--- config.mk ---
export PLATFORM = asap7
export DESIGN_NAME = spaceship_controller
export DESIGN_NICKNAME = d
export VERILOG_FILES = /design/src/rtl/space_pkg.sv /design/src/rtl/tilt_filter.sv /design/src/rtl/spaceship_controller.sv
export SDC_FILE = /design/constraint.sdc
export NUM_CORES = 1
export LEC_CHECK = 0
export BUFFER_PORTS_ARGS = -buffer_cell BUFx2_ASAP7_75t_R
export CORE_MARGIN = 2
export CORE_UTILIZATION = 23
export CORNER = BC
export CTS_CLUSTER_DIAMETER = 15
export DETAILED_ROUTE_END_ITERATION = 12
export GPL_ROUTABILITY_DRIVEN = 1
export SYNTH_ARGS = -nofsm -noshare
export SYNTH_HDL_FRONTEND = slang
export SYNTH_HIERARCHICAL = 1
export SYNTH_MINIMUM_KEEP_SIZE = 0
export SYNTH_SLANG_ARGS = --single-unit
--- constraint.sdc ---
# times in ps, capacitances in fF
create_clock -name clk_pix -period 1450 [get_ports clk_pix]
set_input_delay 290 -clock clk_pix [delete_from_list [all_inputs] [get_ports clk_pix]]
set_output_delay 290 -clock clk_pix [all_outputs]
set_load 10 [all_outputs]
--- src/rtl/space_pkg.sv ---
// space_pkg: screen geometry and controller state encoding shared by the spaceship blocks.
package space_pkg;
  localparam int H_RES = 640;
  localparam int V_RES = 480;
  localparam int SCREEN_CORDW = 16;
  typedef enum logic [1:0] {WAIT_SAMPLE = 2'd0, TRACK = 2'd1, FROZEN = 2'd2} ctrl_state_t;
endpackage

--- src/rtl/tilt_filter.sv ---
// tilt_filter: IIR-smoothed X tilt (first sample loads directly) turned into a dead-zoned, capped step and direction.
module tilt_filter #(
  parameter int ACCEL_W     = 16,
  parameter int DEAD_ZONE   = 16,
  parameter int SPEED_SHIFT = 5,
  parameter int MAX_STEP    = 8,
  parameter int STEP_W      = $clog2(MAX_STEP + 1)
) (
  input  logic               clk_pix,
  input  logic               rst_n,
  input  logic               accept,
  input  logic [ACCEL_W-1:0] accel_x,
  output logic [STEP_W-1:0]  step,
  output logic               neg
);
  localparam logic [ACCEL_W:0] DZ = (ACCEL_W + 1)'(DEAD_ZONE);
  localparam logic [ACCEL_W:0] MS = (ACCEL_W + 1)'(MAX_STEP);
  logic                      loaded_q;
  logic [ACCEL_W-1:0]        filt_q, filt_d;
  logic signed [ACCEL_W:0]   xe, fe, diff, upd;
  logic [ACCEL_W:0]          mag, shifted;
  always_comb begin
    xe      = {accel_x[ACCEL_W-1], accel_x};
    fe      = {filt_q[ACCEL_W-1], filt_q};
    diff    = xe - fe;
    upd     = fe + (diff >>> 2);
    filt_d  = loaded_q ? upd[ACCEL_W-1:0] : accel_x;
    mag     = fe[ACCEL_W] ? -fe : fe;
    shifted = (mag - DZ) >> SPEED_SHIFT;
    step    = mag <= DZ ? '0 : (shifted > MS ? STEP_W'(MAX_STEP) : shifted[STEP_W-1:0]);
    neg     = filt_q[ACCEL_W-1];
  end
  always_ff @(posedge clk_pix or negedge rst_n) begin
    if (!rst_n) begin
      loaded_q <= 1'b0;
      filt_q   <= '0;
    end else if (accept) begin
      loaded_q <= 1'b1;
      filt_q   <= filt_d;
    end
  end
endmodule

--- src/rtl/spaceship_controller.sv ---
// spaceship_controller: tilt-driven ship X position, one clamped move per frame, frozen for a while after a hit.
module spaceship_controller
  import space_pkg::*;
#(
  parameter int H_RES         = 640,
  parameter int SCREEN_CORDW  = 16,
  parameter int ACCEL_W       = 16,
  parameter int SHIP_W        = 34,
  parameter int START_X       = 303,
  parameter int START_Y       = 300,
  parameter int DEAD_ZONE     = 16,
  parameter int SPEED_SHIFT   = 5,
  parameter int MAX_STEP      = 8,
  parameter int FREEZE_FRAMES = 60
) (
  input  logic                    clk_pix,
  input  logic                    rst_n,
  input  logic                    frame,
  input  logic                    accel_valid,
  output logic                    accel_ready,
  input  logic [ACCEL_W-1:0]      accel_x,
  input  logic                    hit,
  output logic [SCREEN_CORDW-1:0] ship_x,
  output logic [SCREEN_CORDW-1:0] ship_y,
  output logic [1:0]              state
);
  localparam int STEP_W = $clog2(MAX_STEP + 1);
  localparam int CNT_W  = $clog2(FREEZE_FRAMES + 1);
  localparam logic signed [SCREEN_CORDW:0] X_MAX = (SCREEN_CORDW + 1)'(H_RES - SHIP_W);
  ctrl_state_t                    state_q;
  logic                           ready_q, accept, neg;
  logic [CNT_W-1:0]               freeze_cnt_q;
  logic [STEP_W-1:0]              step;
  logic [SCREEN_CORDW-1:0]        ship_x_q, ship_x_d;
  logic signed [SCREEN_CORDW:0]   cur, delta, mv;
  assign accel_ready = ready_q & ~frame;
  assign accept      = accel_valid & accel_ready;
  assign ship_x      = ship_x_q;
  assign ship_y      = SCREEN_CORDW'(START_Y);
  assign state       = state_q;
  tilt_filter #(
    .ACCEL_W(ACCEL_W), .DEAD_ZONE(DEAD_ZONE), .SPEED_SHIFT(SPEED_SHIFT),
    .MAX_STEP(MAX_STEP), .STEP_W(STEP_W)
  ) u_filter (
    .clk_pix(clk_pix), .rst_n(rst_n), .accept(accept), .accel_x(accel_x),
    .step(step), .neg(neg)
  );
  // one extra bit so a move past either edge shows up as negative or above X_MAX instead of wrapping
  always_comb begin
    cur      = {1'b0, ship_x_q};
    delta    = {{(SCREEN_CORDW + 1 - STEP_W){1'b0}}, step};
    mv       = neg ? cur - delta : cur + delta;
    ship_x_d = mv[SCREEN_CORDW] ? '0 : (mv > X_MAX ? X_MAX[SCREEN_CORDW-1:0] : mv[SCREEN_CORDW-1:0]);
  end
  always_ff @(posedge clk_pix or negedge rst_n) begin
    if (!rst_n) begin
      ready_q      <= 1'b0;
      state_q      <= WAIT_SAMPLE;
      freeze_cnt_q <= '0;
      ship_x_q     <= SCREEN_CORDW'(START_X);
    end else begin
      ready_q <= 1'b1;
      case (state_q)
        WAIT_SAMPLE: if (accept) state_q <= TRACK;
        TRACK: begin
          if (hit) begin
            state_q      <= FROZEN;
            freeze_cnt_q <= CNT_W'(FREEZE_FRAMES);
          end else if (frame) begin
            ship_x_q <= ship_x_d;
          end
        end
        FROZEN: begin
          if (hit) begin
            freeze_cnt_q <= CNT_W'(FREEZE_FRAMES);
          end else if (frame) begin
            freeze_cnt_q <= freeze_cnt_q - 1'b1;
            if (freeze_cnt_q == CNT_W'(1)) state_q <= TRACK;
          end
        end
        default: state_q <= WAIT_SAMPLE;
      endcase
    end
  end
endmodule

After elaboration in Yosys (flattened, before gate mapping)
Index checks and enable logic that the tools add are counted.
- register bits: 42
- memories: 0
- RAM bits: 0
- latch bits: 0
- memory bits (read-only): 0
- eq/ne operators: 9
- $add $sub $neg: 7
- shifts and indexed selects: 0
- mux-type cells: 17
- $mul: 0
- divide/modulo/power cells: 0
- reductions and logical operators: 5
- $lt $le $gt $ge: 3
- bitwise operators: 4
- operators with widths (kind ; number):
    $mux W16 ; 3
    $mux W17 ; 2
    $mux W6 ; 3
    $add A16 B4 Y17 ; 1
    $gt A17 B11 Y1 const B ; 1
    $le A17 B5 Y1 const B ; 1
    $neg A16 Y17 ; 1
    $sub A16 B16 Y17 ; 1
    $sub A16 B4 Y17 ; 1
    $sub A17 B5 Y17 const B ; 1
    $add A16 B15 Y16 ; 1
    $gt A12 B4 Y1 const B ; 1
    $pmux W6 S2 ; 1
    $mux W2 ; 5
    $ne A2 B2 Y1 const B ; 5
    $mux W4 ; 2
    $eq A6 B1 Y1 const B ; 1
    $pmux W2 S3 ; 1
    $reduce_and A3 Y1 ; 2
    $sub A6 B1 Y6 const B ; 1
    $reduce_and A5 Y1 ; 1
    $ne A3 B3 Y1 const B ; 1
    $and A1 B1 Y1 ; 2
    $eq A2 B1 Y1 const B ; 1
    other kinds (4) ; 5

Longest topological paths before layout
Gate-level depths: netlist of run 1.
- depth after elaboration: 11
- mapped depth: 25
- mapped depth without buffers: 21

Hierarchy
The synthesis of run 1 kept the hierarchy.
- modules (own cells, without submodules) (module ; sequential area each (sq um) ; instances ; cells each ; area each (sq um)):
    tilt_filter ; 6.444 ; 1 ; 468 ; 55.287
    spaceship_controller ; 7.203 ; 1 ; 236 ; 28.533

Worst setup path before layout of run 1
OpenSTA, ideal clock, no wires.
- path type: in2reg
- from: input port accel_x[1]
- to: register u_filter.filt_q[15]
- path slack: 798.7 ps
- path buffers: 1
- arrival time: 636.6 ps
- library setup time: 14.8 ps
- stages on the path: 15
- path through: BUFx6f > OA211x2 > OR3x2 > XNOR2x2 > FAx1 > FAx1 > AND5x1 > OR4x1 > AO221x1 > AOI221x1 > OA31x2 > AO221x1 > XNOR2x2 > NAND3x1 > AND3x2
- cells in the longest elaborated chain, start to end: 3
- ends and longest elaborated chain (element ; line ; text):
    start: declaration ; spaceship_controller.sv:21 ; input logic [ACCEL_W-1:0] accel_x,
    $sub A16 B16 Y17 ; tilt_filter.sv:25 ; diff = xe - fe;
    $add A16 B15 Y16 ; tilt_filter.sv:26 ; upd = fe + (diff >>> 2);
    $mux W16 ; tilt_filter.sv:27 ; filt_d = loaded_q ? upd[ACCEL_W-1:0] : accel_x;
    end signal: assignment ; tilt_filter.sv:39 ; filt_q <= filt_d;
    end: declaration ; tilt_filter.sv:19 ; logic [ACCEL_W-1:0] filt_q, filt_d;
Every way passes these cells.
A chain may end at the register's enable or synchronous reset.

Worst setup path after layout of run 1
- from: input port accel_x[10]
- to: register u_filter.filt_q[14]
The elaborated chain is that of the path after synthesis.

==> results.toml, run 1 <==
[layout]
nNetsFinal = 757
drive_gt1_share_pct = 38.5
post-route-util_pct = 24.4
ff_latch_area_um2 = 13.6
instances_no_fill = 873
multiInputGateArea_um2 = 62.0
final_area_um2 = 87.7
fillCellCount = 1616
area_delta_synth_final_pct = 4.68
antenna_cells = 0

[sta]
tightest_slew_ps = 145
fin_crit_sh_pct = 47.2
skew_ps = 3.53
setup_viol = 0
rsz0062_at_grt = "no"
slew_viol_final = 0
slew_headroom_pct = 54.7
min_period_ps = 684
setup_ws_ps = 766
max_freq_mhz = 1460
hold_viol_final = 0
whs_ps = 46.4
tns_ps = 0

[critical_path]
crit_chain = "BUFx2 -> XOR2x2 -> AND4x1 -> AND3x1 -> OAI21x1 -> NAND2x1 -> MAJx2 -> INVx1 -> FAx1 -> NAND2x1 -> OA31x2 -> OA31x2 -> OA21x2 -> AND3x1 -> AO211x2 -> OR4x1 -> AND3x1"
cp-endpoint = "u_filter/filt_q[14]$_DFFE_PN0P_"
reg2reg_slack_ps = 849
path_depth = 17
arrival_ps = 716
r2r_start = "u_filter/filt_q[4]$_DFFE_PN0P_"
worstPathRequired_ps = 1482
cp-startpoint = "accel_x[10]"
critPathLaunchType = "input pin"
reg2reg_depth = 21
path_max_fanout = 8
crit_top_cell = "AND3x1"
cp-end-kind = "flop"
critPathTopFamily = "simple AND/OR/NAND/NOR gates"
path_class = "in -> reg"
reg2reg_to = "ship_x[0]$_DFFE_PN1P_"
crit_path_top_delay_cell = "FAx1"
cp_num_buf_inv = 2
critPathMaxStageDelay_ps = 92

[die]
die_y_um = 23.1
fp.dieW_um = 23.1
dieArea_um2 = 533
initial_core_util_pct = 23.3
num_rows = 70
io_pins = 56
core_um2 = 359

[route]
ant_nets = 0
wl_per_cell_um = 2.13
routed_wl_um = 1860
drtIter0Drc = 167
drc_errors = 0
vias = 6466
via_per_inst = 7.41
drtPass1Iterations = 4

[logic_synthesis]
synth.area.top_cells = "DFFASRHQNx1 (16%), XNOR2x2 (7.8%), OA211x2 (4.9%)"
ys_warn_count = 33
syn_area_per_cell_um2 = 0.119
netlist_top_cells_count = "INVx1 (52), BUFx2 (48), AND3x1 (45)"
yosysMostFrequentCell = "INVx1"
yosysTopAreaCell = "DFFASRHQNx1"
ys_types = 50
synthArstFlopShare_pct = 100
synth_ff_type = "DFFASRHQNx1"
synth_top_area_share_pct = 16.3
netlist_area_um2 = 83.8
seq_area_frac_synth_pct = 16.3
syn_inst = 704
ys_ff_latch = 36

[clock_network]
cts_setup_buffers = 0
cts_resized = 0
clock_latency_ps = 44
cts_buffers = 5
clockBufferDepth = 2
root_buffer = "BUFx4"
cts.sinks = 36
path_clk_slew_ps = 19
cts_tree = "done"
postCtsHoldBufs = 0
ctsHtreeMaxLevel = 2

[flow_run]
maxCapViolations = 0

[grt]
grt_pass1_wl_um = 2930
grt_usage_pct = 4.14
grt_overflow_total = 0
grt_pass1_vias = 5697
grt_max_degree = 37

[power]
power_frac_comb_pct = 84.2
power.share.clock_pct = 3.3
cellPowerDensity_nw_per_um2 = 8570
leakage_nw = 53.6
power_switching_mw = 0.371
vdd_drop_max_uv = 1890
cellInternalPower_mw = 0.381
power_frac_seq_pct = 12.4
sw_frac_of_total_pct = 49.4
power.total_mw = 0.752

[placement]
io_buffer_count = 33
dp_cells = 865
place_area_um2 = 87.0
pre_cts_slack_ps = 719
dp_hpwl_um = 1470
gp_congestion = 0.582

[status]
status = "complete, no violations"

[worst_hold_path]
hold_path_class = "reg -> reg"
==> power groups by stage <==
stage	Clock, mW	Sequential (mW)	Combinational (mW)
finish	0.0251	0.0934	0.633
global route	0.0268	0.0959	0.659
CTS	0.0258	0.0931	0.632
detailed placement	0	0.0942	0.631
floorplan	0	0.0663	0.629
global placement	0	0.0940	0.628
==> cell usage in the layout (no fill, tap or decap), types with 4 or more instances in the layout <==
master,Yosys,final
OA21x2,32,32
FAx1,4,4
MAJx2,16,16
BUFx2,48,35
XNOR2x2,41,41
XOR2x2,16,16
OAI21x1,14,14
OR3x1,18,18
AO221x1,8,8
AND3x1,45,45
DFFASRHQNx1,36,36
NOR3x1,9,9
NAND2x1,38,38
AND4x1,24,24
OA22x2,8,8
NAND3x1,7,7
TIEHIx1,2,41
OA211x2,35,35
BUFx4,0,5
OAI22x1,7,7
NOR2x1,21,21
TIELOx1,1,18
AND2x2,43,43
AO21x1,38,38
XNOR2x1,5,5
OR4x1,24,24
AO32x1,7,7
AOI21x1,15,15
OR2x2,27,27
INVx1,52,52
AO22x1,9,9
==> logic make-up after synthesis <==
kind of cell	Yosys count	synth area share, %
simple gates	269	30.8
compound gates	194	27.8
buf+inv	120	9.60
xor+xnor	62	11.9
flops	36	16.3
fa+ha+maj	20	3.48
other cells	3	0.157
==> worst min path at each step <==
stage	startpoint	end	slack [ps]	depth (start not counted)
final	ship_x[2]$_DFFE_PN1P_	ship_x[2]$_DFFE_PN1P_	46	1
after global routing	ship_x[2]$_DFFE_PN1P_	ship_x[2]$_DFFE_PN1P_	48	1
after CTS	ship_x[2]$_DFFE_PN1P_	ship_x[2]$_DFFE_PN1P_	46	1
after detailed placement	ship_x[1]$_DFFE_PN1P_	ship_x[1]$_DFFE_PN1P_	46	1
after global placement	ship_x[1]$_DFFE_PN1P_	ship_x[1]$_DFFE_PN1P_	45	1
after floorplan	ship_x[1]$_DFFE_PN1P_	ship_x[1]$_DFFE_PN1P_	41	1
==> layout make-up <==
cell class / count / area share [%]
clock inverters: 1 / 0.116
flip-flops and latches: 36 / 15.6
well taps: 140 / 4.65
tie cells: 59 / 2.94
repair buffers: 33 / 2.74
inverters: 52 / 2.59
clock buffers: 7 / 0.748
multi-input cells: 545 / 70.7
==> flip-flops by register name, indices dropped and copies added, names as in the netlist <==
register           count
state                  2
u_filter/loaded_q      1
ready_q                1
ship_x                10
freeze_cnt_q           6
u_filter/filt_q       16
==> routing by layer <==
layer / part of all wire [%] / track usage, % / up-vias / wire (µm)
M1: - / - / 2500 / -
M2: 42 / 9.97 / 3607 / 778
M3: 47 / 7.94 / 327 / 882
M4: 7.5 / 1.04 / 32 / 140
M5: 3.3 / 1.12 / 0 / 62
M6: 0 / 0 / 0 / 0
M7: 0 / 0 / - / 0
Power figures use the tool's default switching activity.
==> run 2: changes to the inputs <==
==> constraint.sdc (replaced) <==
# times in ps, capacitances in fF
create_clock -name clk_pix -period 590 [get_ports clk_pix]
set_input_delay 118 -clock clk_pix [delete_from_list [all_inputs] [get_ports clk_pix]]
set_output_delay 118 -clock clk_pix [all_outputs]
set_load 10 [all_outputs]
==> results.toml, run 2 (synthesis results as in run 1) <==
[route]
ant_nets = 0
wl_per_cell_um = 2.07
via_per_inst = 7.29
drtIter0Drc = 161
drtPass1Iterations = 4
routed-wl-m3_um = 870
routed_wl_um = 1840
wl_m4_um = 119
vias = 6473
drt-m2-wl_um = 781
drc_errors = 0

[clock_network]
cts_tree = "done"
cts_setup_buffers = 0
clockBufferDepth = 2
cts.sinks = 36
path_clk_slew_ps = 18
root_buffer = "BUFx4"
ctsHtreeMaxLevel = 2
clock_latency_ps = 44
cts_resized = 0
cts_buffers = 5
postCtsHoldBufs = 0

[power]
cellPowerDensity_nw_per_um2 = 20900
power.total_mw = 1.86
leakage_nw = 55.3
vdd_drop_max_uv = 5010

[layout]
nNetsFinal = 772
regMostFlops = "u_filter/filt_q"
fillCellCount = 1653
area_delta_synth_final_pct = 6.35
drive_gt1_share_pct = 39.7
largest_register_ffs = 16
antenna_cells = 0
final_common_cell = "INVx1"
final_cell_mix = "INVx1 (52), AND3x1 (45), AND2x2 (43)"
post-route-util_pct = 24.8

[die]
dieArea_um2 = 533
core_um2 = 359
num_rows = 70
initial_core_util_pct = 23.3
die_y_um = 23.1
io_pins = 56
fp.dieW_um = 23.1

[critical_path]
reg2reg_slack_ps = 43
arrival_ps = 588
critPathLaunchType = "flop"
worstPathRequired_ps = 630
cp-end-kind = "flop"
path_max_fanout = 9
path_class = "reg -> reg"

[grt]
grt_pass1_vias = 5784
grt_max_degree = 37
grt_pass1_wl_um = 2900
grt_usage_pct = 4.09
grt_overflow_total = 0

[flow_run]
maxCapViolations = 0

[sta]
rsz0062_at_grt = "no"
hold_viol_final = 0
skew_ps = 2.35
setup_viol = 0
whs_ps = 44.6
slew_headroom_pct = 54.8
slew_viol_final = 0
tightest_slew_ps = 145
min_period_ps = 547
fin_crit_sh_pct = 92.8
tns_ps = 0
max_freq_mhz = 1830

[placement]
io_buffer_count = 33
dp_hpwl_um = 1480
gp_congestion = 0.580

[status]
status = "complete, no violations"

[worst_hold_path]
hold_path_class = "reg -> reg"
-- run 2: cell types whose count changed in the layout (fill, tap and decap cells not counted) --
cell,delta
BUFx3,+15
BUFx8,+1
INVx4,+1
INVx5,-1
BUFx2,-1
-- run 2: path summary, 6_finish.rpt --
check | startpoint | endpoint | depth (start not counted)
min in group asynchronous | rst_n | ship_x[7]$_DFFE_PN0P_ | 1
max in group asynchronous | rst_n | ship_x[0]$_DFFE_PN1P_ | 1
max reg2reg | u_filter/filt_q[1]$_DFFE_PN0P_ | ship_x[0]$_DFFE_PN1P_ | 21
min | ship_x[1]$_DFFE_PN1P_ | ship_x[1]$_DFFE_PN1P_ | 1
max | u_filter/filt_q[1]$_DFFE_PN0P_ | ship_x[0]$_DFFE_PN1P_ | 21
min reg2reg | ship_x[1]$_DFFE_PN1P_ | ship_x[1]$_DFFE_PN1P_ | 1
-- run 2: metrics by stage --
stage               worst slack [ps]  instances  instance area [µm²]
floorplan                       37.3        760                 86.3
global placement                40.3        880                 88.3
detailed placement              33.6        880                 88.3
CTS                             44.0        888                 89.1
global route                    22.4        888                 89.1
finish                          42.5        888                 89.1
-- run 2: worst max-delay path, stage by stage, from the launching register on --
cell	delay, ps
DFFASRHQNx1	45
AND4x1	40
AND2x2	22
AND3x1	23
AND3x1	21
OA211x2	23
NAND2x1	6
AO221x1	26
NOR2x1	12
AND2x2	25
AND2x2	18
XNOR2x2	26
FAx1	21
INVx1	12
AO22x1	21
OAI21x1	26
AND3x1	24
AO32x1	27
XNOR2x2	27
AO32x1	38
OA211x2	36
AO21x2	18
-- run 2: cell type report --
type | instances | area (µm²) | share of cell area, %
clock buffers | 7 | 0.758 | 0.851
clock inverters | 1 | 0.0875 | 0.0981
inverters | 52 | 2.27 | 2.55
multi-input cells | 545 | 62.0 | 69.5
flip-flops and latches | 36 | 13.6 | 15.3
well taps | 140 | 4.08 | 4.58
tie cells | 59 | 2.58 | 2.89
repair buffers | 48 | 3.72 | 4.17
-- run 2: layer usage --
| metal | vias to the layer above | share of wire, % | GRT usage (%) |
|---|---|---|---|
| M7 | - | 0 | 0 |
| M6 | 0 | 0 | 0 |
| M5 | 0 | 3.7 | 1.13 |
| M4 | 42 | 6.5 | 0.999 |
| M3 | 283 | 47 | 8.03 |
| M2 | 3620 | 42 | 9.64 |
| M1 | 2528 | - | - |
-- run 2: power by group --
part | internal, mW | switching, mW | leakage (nW) | total, mW
clock | 0.0311 | 0.0353 | 0.641 | 0.0664
combinational | 0.790 | 0.824 | 50.6 | 1.61
sequential | 0.130 | 0.0512 | 4.06 | 0.181
